--- config.mk ---
export PLATFORM = ihp-sg13g2
export DESIGN_NAME = counter_step_ctrl
export DESIGN_NICKNAME = d
export VERILOG_FILES = /design/src/rtl/step_ctrl_pkg.sv /design/src/rtl/step_rate_timer.sv /design/src/rtl/counter_step_ctrl.sv
export SDC_FILE = /design/constraint.sdc
export NUM_CORES = 1
export LEC_CHECK = 0
export BUFFER_PORTS_ARGS = -buffer_cell sg13g2_buf_2
export CORE_AREA = 24 24 87 90
export DETAILED_ROUTE_END_ITERATION = 8
export DIE_AREA = 0 0 111 114
export GPL_TIMING_DRIVEN = 1
export PLACE_DENSITY_LB_ADDON = 0.15
export SYNTH_ARGS = -nofsm -noshare
export SYNTH_HDL_FRONTEND = slang
export SYNTH_SLANG_ARGS = --single-unit
--- constraint.sdc ---
create_clock -name clk -period 1.2 [get_ports clk]
set_input_delay 0.12 -clock clk [delete_from_list [all_inputs] [get_ports clk]]
set_output_delay 0.12 -clock clk [all_outputs]
set_load 0.01 [all_outputs]
--- src/rtl/step_ctrl_pkg.sv ---
// Shared types and helpers for the counter step sequencer.
//   state_t      : sequencer states (IDLE / HOLD / REPEAT)
//   DIR_UP/DIR_DN: values driven on cnt_up for each direction
//   timer_width(): bits needed by the rate timer to hold max(HOLD_CYC, RPT_CYC) - 1
package step_ctrl_pkg;

  typedef enum logic [1:0] {
    IDLE   = 2'd0,
    HOLD   = 2'd1,
    REPEAT = 2'd2
  } state_t;

  localparam logic DIR_UP = 1'b1;
  localparam logic DIR_DN = 1'b0;

  function automatic int unsigned timer_width(input int unsigned hold_cyc,
                                              input int unsigned rpt_cyc);
    int unsigned m;
    m = (hold_cyc > rpt_cyc) ? hold_cyc : rpt_cyc;
    return (m <= 2) ? 1 : $clog2(m);
  endfunction

endpackage

--- src/rtl/step_rate_timer.sv ---
// Loadable down-counter pacing the hold and auto-repeat intervals.
// Ports:
//   clk        : clock, rising edge
//   nrst       : asynchronous reset, active-low
//   load_i     : load load_val_i and start counting down
//   load_val_i : reload value (interval - 1)
//   clear_i    : stop and zero the timer (has priority over load_i)
//   expire_o   : high for the single cycle the running count sits at zero
module step_rate_timer #(
  parameter int unsigned W = 3
) (
  input  logic         clk,
  input  logic         nrst,
  input  logic         load_i,
  input  logic [W-1:0] load_val_i,
  input  logic         clear_i,
  output logic         expire_o
);

  logic [W-1:0] cnt_q, cnt_d;
  logic         run_q, run_d;

  always_comb begin
    cnt_d = cnt_q;
    run_d = run_q;
    if (clear_i) begin
      cnt_d = '0;
      run_d = 1'b0;
    end else if (load_i) begin
      cnt_d = load_val_i;
      run_d = 1'b1;
    end else if (run_q) begin
      // Park at zero once expired unless the owner reloads.
      if (cnt_q == '0) begin
        run_d = 1'b0;
      end else begin
        cnt_d = cnt_q - W'(1);
      end
    end
  end

  always_ff @(posedge clk or negedge nrst) begin
    if (!nrst) begin
      cnt_q <= '0;
      run_q <= 1'b0;
    end else begin
      cnt_q <= cnt_d;
      run_q <= run_d;
    end
  end

  assign expire_o = run_q && (cnt_q == '0);

endmodule

--- src/rtl/counter_step_ctrl.sv ---
// Step sequencer for the shared up/down counter. Grants the counter to one debounced button
// on a clean rising edge, issues a one-cycle step strobe, then auto-repeats while held.
// Optional feature macro: STEP_CTRL_SATURATE_EN (suppress steps past 0 / all-ones).
// Ports:
//   clk, nrst       : clock (rising edge), asynchronous active-low reset
//   btn_up, btn_dn  : debounced button levels, synchronous to clk
//   q               : current counter value, used for limit checks
//   cnt_en          : one-cycle step strobe to the counter
//   cnt_up          : step direction, 1 = up; holds while cnt_en is low
//   busy            : a button currently owns the counter
//   limit_hit       : one-cycle pulse when a step is suppressed at a limit
module counter_step_ctrl
  import step_ctrl_pkg::*;
#(
  parameter int unsigned NBITS    = 4,
  parameter int unsigned HOLD_CYC = 8,
  parameter int unsigned RPT_CYC  = 4
) (
  input  logic             clk,
  input  logic             nrst,
  input  logic             btn_up,
  input  logic             btn_dn,
  input  logic [NBITS-1:0] q,
  output logic             cnt_en,
  output logic             cnt_up,
  output logic             busy,
  output logic             limit_hit
);

  localparam int unsigned TW = timer_width(HOLD_CYC, RPT_CYC);
  localparam logic [TW-1:0] HOLD_LD = TW'(HOLD_CYC - 1);
  localparam logic [TW-1:0] RPT_LD  = TW'(RPT_CYC - 1);

  state_t state_q, state_d;
  logic   dir_q, dir_d;
  logic   btn_up_q, btn_dn_q;
  logic   cnt_en_q, cnt_en_d;
  logic   cnt_up_q, cnt_up_d;
  logic   busy_q, busy_d;
  logic   limit_q, limit_d;

  logic          press_up, press_dn, held;
  logic          step, step_dir, at_limit;
  logic          tmr_load, tmr_clear, tmr_expire;
  logic [TW-1:0] tmr_val;

  assign press_up = btn_up & ~btn_up_q;
  assign press_dn = btn_dn & ~btn_dn_q;
  assign held     = (dir_q == DIR_UP) ? btn_up : btn_dn;

`ifdef STEP_CTRL_SATURATE_EN
  always_comb begin
    at_limit = (step_dir == DIR_UP) ? (q == {NBITS{1'b1}}) : (q == '0);
  end
`else
  logic unused_q;
  assign unused_q = ^q;
  always_comb begin
    at_limit = 1'b0;
  end
`endif

  always_comb begin
    state_d   = state_q;
    dir_d     = dir_q;
    step      = 1'b0;
    step_dir  = dir_q;
    tmr_load  = 1'b0;
    tmr_clear = 1'b0;
    tmr_val   = HOLD_LD;
    unique case (state_q)
      IDLE: begin
        // The other button must be low: simultaneous or overlapping presses grant nothing.
        if (press_up && !btn_dn) begin
          step     = 1'b1;
          step_dir = DIR_UP;
          dir_d    = DIR_UP;
          state_d  = HOLD;
          tmr_load = 1'b1;
        end else if (press_dn && !btn_up) begin
          step     = 1'b1;
          step_dir = DIR_DN;
          dir_d    = DIR_DN;
          state_d  = HOLD;
          tmr_load = 1'b1;
        end
      end
      HOLD, REPEAT: begin
        // Release is checked first so it wins over a coincident expiry.
        if (!held) begin
          state_d   = IDLE;
          tmr_clear = 1'b1;
        end else if (tmr_expire) begin
          step     = 1'b1;
          state_d  = REPEAT;
          tmr_load = 1'b1;
          tmr_val  = RPT_LD;
        end
      end
      default: begin
        state_d   = IDLE;
        tmr_clear = 1'b1;
      end
    endcase

    cnt_en_d = 1'b0;
    cnt_up_d = cnt_up_q;
    limit_d  = 1'b0;
    if (step) begin
      if (at_limit) begin
        limit_d = 1'b1;
      end else begin
        cnt_en_d = 1'b1;
        cnt_up_d = step_dir;
      end
    end
    busy_d = (state_d != IDLE);
  end

  always_ff @(posedge clk or negedge nrst) begin
    if (!nrst) begin
      state_q  <= IDLE;
      dir_q    <= DIR_DN;
      btn_up_q <= 1'b0;
      btn_dn_q <= 1'b0;
      cnt_en_q <= 1'b0;
      cnt_up_q <= 1'b0;
      busy_q   <= 1'b0;
      limit_q  <= 1'b0;
    end else begin
      state_q  <= state_d;
      dir_q    <= dir_d;
      btn_up_q <= btn_up;
      btn_dn_q <= btn_dn;
      cnt_en_q <= cnt_en_d;
      cnt_up_q <= cnt_up_d;
      busy_q   <= busy_d;
      limit_q  <= limit_d;
    end
  end

  step_rate_timer #(
    .W (TW)
  ) u_timer (
    .clk        (clk),
    .nrst       (nrst),
    .load_i     (tmr_load),
    .load_val_i (tmr_val),
    .clear_i    (tmr_clear),
    .expire_o   (tmr_expire)
  );

  assign cnt_en    = cnt_en_q;
  assign cnt_up    = cnt_up_q;
  assign busy      = busy_q;
  assign limit_hit = limit_q;

endmodule

==> flow_summary.toml, run 1 <==
[job]
cap_violations = 0

[timing]
fin_setup_tns_ns = 0
rsz0062_at_grt = "false"
slew_headroom = 0.910
fin_crit_sh = 0.792
report.final.slew_viol_count = 0
maxClockFrequency_ghz = 1.05
worst_pin_slew_ns = 0.226
drv_fanout = 0
finalSetupViolCount = 0
fin_skew_ns = 0.000371
period_needed_ns = 0.951
final_hold_viol_count = 0

[logic_synthesis]
synth_comb_area_leader = "compound AO/OA/AOI/OAI gates"
synth_cells = 57
synth_mux_area_frac = 0.0570
synth-compound-area-share = 0.162
synth_nets = 65
yosysWarnings = 1
yosysTopAreaCell = "dfrbpq_1"
yosys.area_share.simple = 0.159
ys_types = 19
synthXorXnorAreaFrac = 0.0143
yosys.area.top_type_share = 0.578
synth_area_leaders = "dfrbpq_1, a21oi_1, o21ai_1, mux2_2, a21o_1"
syn_avg_cell_area_um2 = 17.9
netlist_area_mm2 = 0.00102
seq_area_frac_synth = 0.578
synth_seq_cells = 12

[clock_tree]
cts_resized = 0
htree_levels = 1
cts_buffers = 3
clk_latency_ns = 0.17
cts_tree = "done"
postCtsHoldBufs = 0
clk_pin_slew_ns = 0.06
clock_sinks = 12
cts_setup_buffers = 0
cts_root_buf = "buf_2"
cts_buffer_depth = 2

[route]
route.metal3.wl_um = 725
metal2Wirelength_um = 846
routed.top_layer = "Metal4"
first_pass_iters = 4
routed-wl-metal4_um = 2
wl_per_cell_um = 23.8
vias = 408
antenna_left = 0
wirelength_mm = 1.57
drc = 0
drt_iter0_markers = 23
vias_per_cell = 6.18

[global_routing]
grt_max_degree = 8
grt_pass1_vias = 405
grtUsageTotal = 0.0197
antenna_found_initial = 0
grt_overflow = 0
grt_first_pass_wirelength_mm = 2.58

[place]
dpl_cell_area_mm2 = 0.00107
gp_congestion = 0.479
dp_cells = 63
hpwl_mm = 1.22
portBuffers = 6

[critical_path]
cp-start-kind = "register"
reg2reg_to = "cnt_up$_DFFE_PN0P_"
crit_start = "state_q[1]$_DFF_PN0_"
rr_worst_depth = 4
r2r-start = "state_q[1]$_DFF_PN0_"
rrSetupSlack_ns = 0.25
required_ns = 1.26
critical_path_class = "reg2reg"
end_kind = "register"
crit_end = "cnt_up$_DFFE_PN0P_"
critPathArrivalTime_ns = 1.01
cp_max_fo = 5

[finish]
multiInputGateArea_um2 = 399
area_delta_synth_final_pct = 8.02
num-nets-final = 76
final_area_mm2 = 0.00110
antenna_cells_inserted = 0
final_util = 0.289
drive_gt1_frac = 0.182
seqCellArea_um2 = 588
filler_cell_count = 271
finalNonFillerCells = 66

[floorplan]
rows = 16
io-pin-count = 12
die_area_mm2 = 0.0127
start_util = 0.268
die_w_um = 111
core-area_mm2 = 0.00380
die_y_um = 114
tap_cells = 0

[hold_path]
hold_path_class = "in2reg"

[outcome]
status = "finished, final reports clean"

[power]
vdd_drop_max_mv = 2.72
power.total_w = 0.00114
power_density_mw_per_mm2 = 1040
p_leak_nw = 171
placed cells by master, fill, tap and decap left out:
cell type   n
inv_1       3
or2_2       1
tielo       1
nor2_1      5
and2_1      1
nand4_1     1
xor2_1      1
mux2_1      1
dfrbpq_1   12
or2_1       2
nand2b_1    3
a21oi_1     9
buf_1       1
o21ai_1     5
a21o_1      3
buf_2       9
nand2_1     3
nor2b_1     2
nand3_1     1
mux2_2      2
power by group:
group / internal, W / total [W] / switching [W]
Sequential: 0.000695 / 0.000753 / 0.0000578
Clock: 0.0000501 / 0.000129 / 0.0000789
Combinational: 0.000133 / 0.000262 / 0.000130
Total: 0.000878 / 0.00114 / 0.000266
how the worst min path moves through the flow:
stage / start / end / slack, ns / depth (start not counted)
after floorplan: btn_dn / btn_dn_q$_DFF_PN0_ / 0.15 / 0
after global placement: btn_up / btn_up_q$_DFF_PN0_ / 0.23 / 1
after detailed placement: btn_up / btn_up_q$_DFF_PN0_ / 0.23 / 1
after CTS: btn_up / btn_up_q$_DFF_PN0_ / 0.04 / 1
after global routing: btn_up / btn_up_q$_DFF_PN0_ / 0.02 / 1
final: btn_up / btn_up_q$_DFF_PN0_ / 0.05 / 1
cells by family (layout without fill, tap and decap cells):
kind of cell | after synthesis | count (layout)
AO/OA/AOI/OAI | 17 | 17
XOR/XNOR | 1 | 1
buffers and inverters | 4 | 13
flip-flops | 12 | 12
multiplexers | 3 | 3
other | 1 | 1
AND/OR/NAND/NOR | 19 | 19
metal layers:
metal   vias to the layer above  GRT usage
Metal1                      218          -
Metal2                      188     0.0509
Metal3                        2     0.0307
Metal4                        0          0
Metal5                        -          0
stage by stage:
stage	setup slack [ns]	hold WS, ns
5_1_grt	0.181	0.0230
2_1_floorplan	0.342	0.152
4_1_cts	0.248	0.0384
6_report	0.249	0.0452
3_5_place_dp	0.264	0.228
3_3_place_gp	0.267	0.227
cell type report:
type / instances / share of cell area
clock buffers: 3 / 0.0248
inverters: 3 / 0.0149
multi-input cells: 40 / 0.363
flip-flops and latches: 12 / 0.535
tie cells: 1 / 0.00660
repair buffers: 7 / 0.0561
flip-flops by register name (all words and copies together), names as in the netlist:
| register | count |
|---|---|
| busy | 1 |
| state_q | 2 |
| cnt_up | 1 |
| u_timer.run_q | 1 |
| btn_up_q | 1 |
| btn_dn_q | 1 |
| cnt_en | 1 |
| u_timer.cnt_q | 3 |
| dir_q | 1 |
Yosys cell counts, drive strengths merged:
master	number
tielo	1
nor2	5
mux2	3
and2	1
nand4	1
inv	3
a21oi	9
dfrbpq	12
nand2b	3
o21ai	5
or2	3
nor2b	2
buf	1
nand2	3
a21o	3
nand3	1
xor2	1
critical path: stages, from the launching register on:
cell	delay (ns)
dfrbpq_1	0.24
xor2_1	0.20
nand4_1	0.15
o21ai_1	0.08
mux2_1	0.18
Note: power is estimated with default switching activity, not from simulation.
==> run 2, diff against run 1 <==
ABC_AREA = 1   (was default)
clock period = 0.8 ns   (was 1.2 ns; I/O delays follow)
==> run 2 against run 1 <==
  * Fmax increased by 3.2%
  * Final area increased by 41%
  * Synthesized area increased by 11%
  * Worst setup slack got worse by 0.37 ns
  * Highest routed layer unchanged
  * Largest cell class unchanged
  * The run now ends with setup timing unresolved
==> flow_summary.toml, run 2 <==
[outcome]
status = "finished with violations"
violations = "setup timing"

[finish]
final_cell_mix = "buf_1, nand2_1, buf_2, nand3_1"
antenna_cells_inserted = 0
seqCellArea_um2 = 597
finalNonFillerCells = 118
num-nets-final = 127
area_delta_synth_final_pct = 37.1
multiInputGateArea_um2 = 528
regMostFlops = "u_timer.cnt_q"
reg.largest.list = "u_timer.cnt_q: 3 flops, state_q: 2 flops"
final_area_mm2 = 0.00155
final_common_cell = "buf_1"
filler_cell_count = 256
largest_register_ffs = 3
drive_gt1_frac = 0.305

[logic_synthesis]
synth_mux_area_frac = 0.0161
synth_area_leaders = "dfrbpq_1, nand2_1, nand3_1, nand4_1, nor2_1"
yosysTopAreaCell = "dfrbpq_1"
yosysMostFrequentCell = "nand2_1"
synth_comb_area_leader = "simple AND/OR/NAND/NOR gates"
netlist_area_mm2 = 0.00113
synth_cells = 74
synth_commonest_cells = "nand2_1, dfrbpq_1, nand3_1"
seq_area_frac_synth = 0.521
synth-compound-area-share = 0.0161
syn_avg_cell_area_um2 = 15.3
yosys.area.top_type_share = 0.521
yosysWarnings = 1
synth_seq_cells = 12
synthXorXnorAreaFrac = 0.0514
yosys.area_share.simple = 0.347
ys_types = 20
synth_nets = 82
synthFlopType = "dfrbpq_1"

[route]
wirelength_mm = 2.12
drt_iter0_markers = 18
vias_per_cell = 4.98
metal2Wirelength_mm = 1.26
wl_per_cell_um = 18.0
drc = 0
first_pass_iters = 4
routed-wl-metal4_um = 40
antenna_left = 0
route.metal3.wl_um = 824
vias = 588

[clock_tree]
cts_tree = "done"
clk_pin_slew_ns = 0.07
clk_latency_ns = 0.17
htree_levels = 1
cts_root_buf = "buf_2"
cts_buffers = 3
clock_sinks = 12
cts_buffer_depth = 2

[timing]
period_needed_ns = 0.922
final_hold_viol_count = 0
maxClockFrequency_ghz = 1.08
drv_fanout = 0
finalSetupViolCount = 8
report.final.slew_viol_count = 0
worst_pin_slew_ns = 0.135
slew_headroom = 0.946
fin_crit_sh = 1.15
setup_ws_ns = -0.122
fin_skew_ns = 0.00475
rsz0062_at_grt = "true"

[global_routing]
grtUsageTotal = 0.0248
antenna_found_initial = 0
grt_first_pass_wirelength_mm = 3.41
grt_max_degree = 9
grt_pass1_vias = 589
grt_overflow = 0

[floorplan]
core-area_mm2 = 0.00380
die_y_um = 114
start_util = 0.297
rows = 16
die_area_mm2 = 0.0127
io-pin-count = 12
tap_cells = 0
die_w_um = 111

[job]
cap_violations = 0

[critical_path]
critical_path_class = "reg2reg"
cp-start-kind = "register"
end_kind = "register"
critPathArrivalTime_ns = 0.97
required_ns = 0.85
rrSetupSlack_ns = -0.12
cp_max_fo = 4

[place]
hpwl_mm = 1.59
gp_congestion = 0.469
portBuffers = 6
dp_cells = 107
dpl_cell_area_mm2 = 0.00139

[power]
vdd_drop_max_mv = 7.12
p_leak_nw = 146
power_density_mw_per_mm2 = 1390

[hold_path]
hold_path_class = "in2async"
run 2: metrics by stage:
step / total power (W) / hold slack (ns) / utilization / worst slack [ns] / TNS [ns]
finish: 0.00215 / 0.114 / 0.407 / -0.122 / -0.674
global route: 0.00231 / 0.102 / 0.407 / -0.203 / -1.45
CTS: 0.00210 / 0.00462 / 0.393 / -0.0965 / -0.618
detailed placement: 0.00184 / 0.189 / 0.366 / -0.145 / -0.804
global placement: 0.00185 / 0.189 / 0.366 / -0.145 / -0.898
floorplan: 0.00156 / 0.112 / - / -0.0338 / -0.132
run 2: critical path, stage by stage (launching register included):
cell and delay, ns:
dfrbpq_2 0.22, nor2_2 0.07, buf_1 0.08, buf_1 0.07
nand3_1 0.04, nand2_1 0.07, nor2_2 0.09, nand4_1 0.13
nand2_1 0.05
run 2: cell families after synthesis:
| family | after synthesis |
|---|---|
| XOR/XNOR | 4 |
| buffers and inverters | 8 |
| AND/OR/NAND/NOR | 46 |
| other | 1 |
| flip-flops | 12 |
| multiplexers | 1 |
| AO/OA/AOI/OAI | 2 |
run 2: path summary, 6_finish.rpt:
path,start,to,depth (start not counted)
max in group asynchronous,nrst,busy$_DFF_PN0_,2
min in group clk,btn_up,state_q[1]$_DFF_PN0_,6
min,nrst,u_timer.cnt_q[2]$_DFFE_PN0P_,1
max,state_q[0]$_DFF_PN0_,u_timer.cnt_q[1]$_DFFE_PN0P_,8
max reg2reg,state_q[0]$_DFF_PN0_,u_timer.cnt_q[1]$_DFFE_PN0P_,8
min reg2reg,u_timer.cnt_q[2]$_DFFE_PN0P_,u_timer.cnt_q[2]$_DFFE_PN0P_,2
run 2: final cells by class:
class | instances | share of cell area
Sequential cell | 12 | 0.386
Clock buffer | 4 | 0.0223
Inverter | 7 | 0.0258
Timing Repair Buffer | 41 | 0.220
Tie cell | 1 | 0.00469
Multi-Input combinational cell | 53 | 0.341
run 2: what timing repair did:
action	4_1_cts	5_1_grt
gates resized for setup	8	9
setup buffers	4	2
endpoints found under the setup margin	10	10
hold endpoints to repair	1	1
hold buffers	1	1
pin swaps	5	12
run 2: metal layers:
| layer | track usage | vias to the layer above | part of all wire |
|---|---|---|---|
| Metal5 | 0 | - | 0 |
| Metal4 | 0 | 0 | 0.019 |
| Metal2 | 0.0667 | 243 | 0.59 |
| Metal3 | 0.0367 | 14 | 0.39 |
| Metal1 | - | 331 | - |
run 2: report_power, final:
group	switching [W]	internal (W)	total, W
clock	0.000118	0.0000889	0.000207
combinational	0.000404	0.000398	0.000803
sequential	0.0000619	0.00107	0.00114
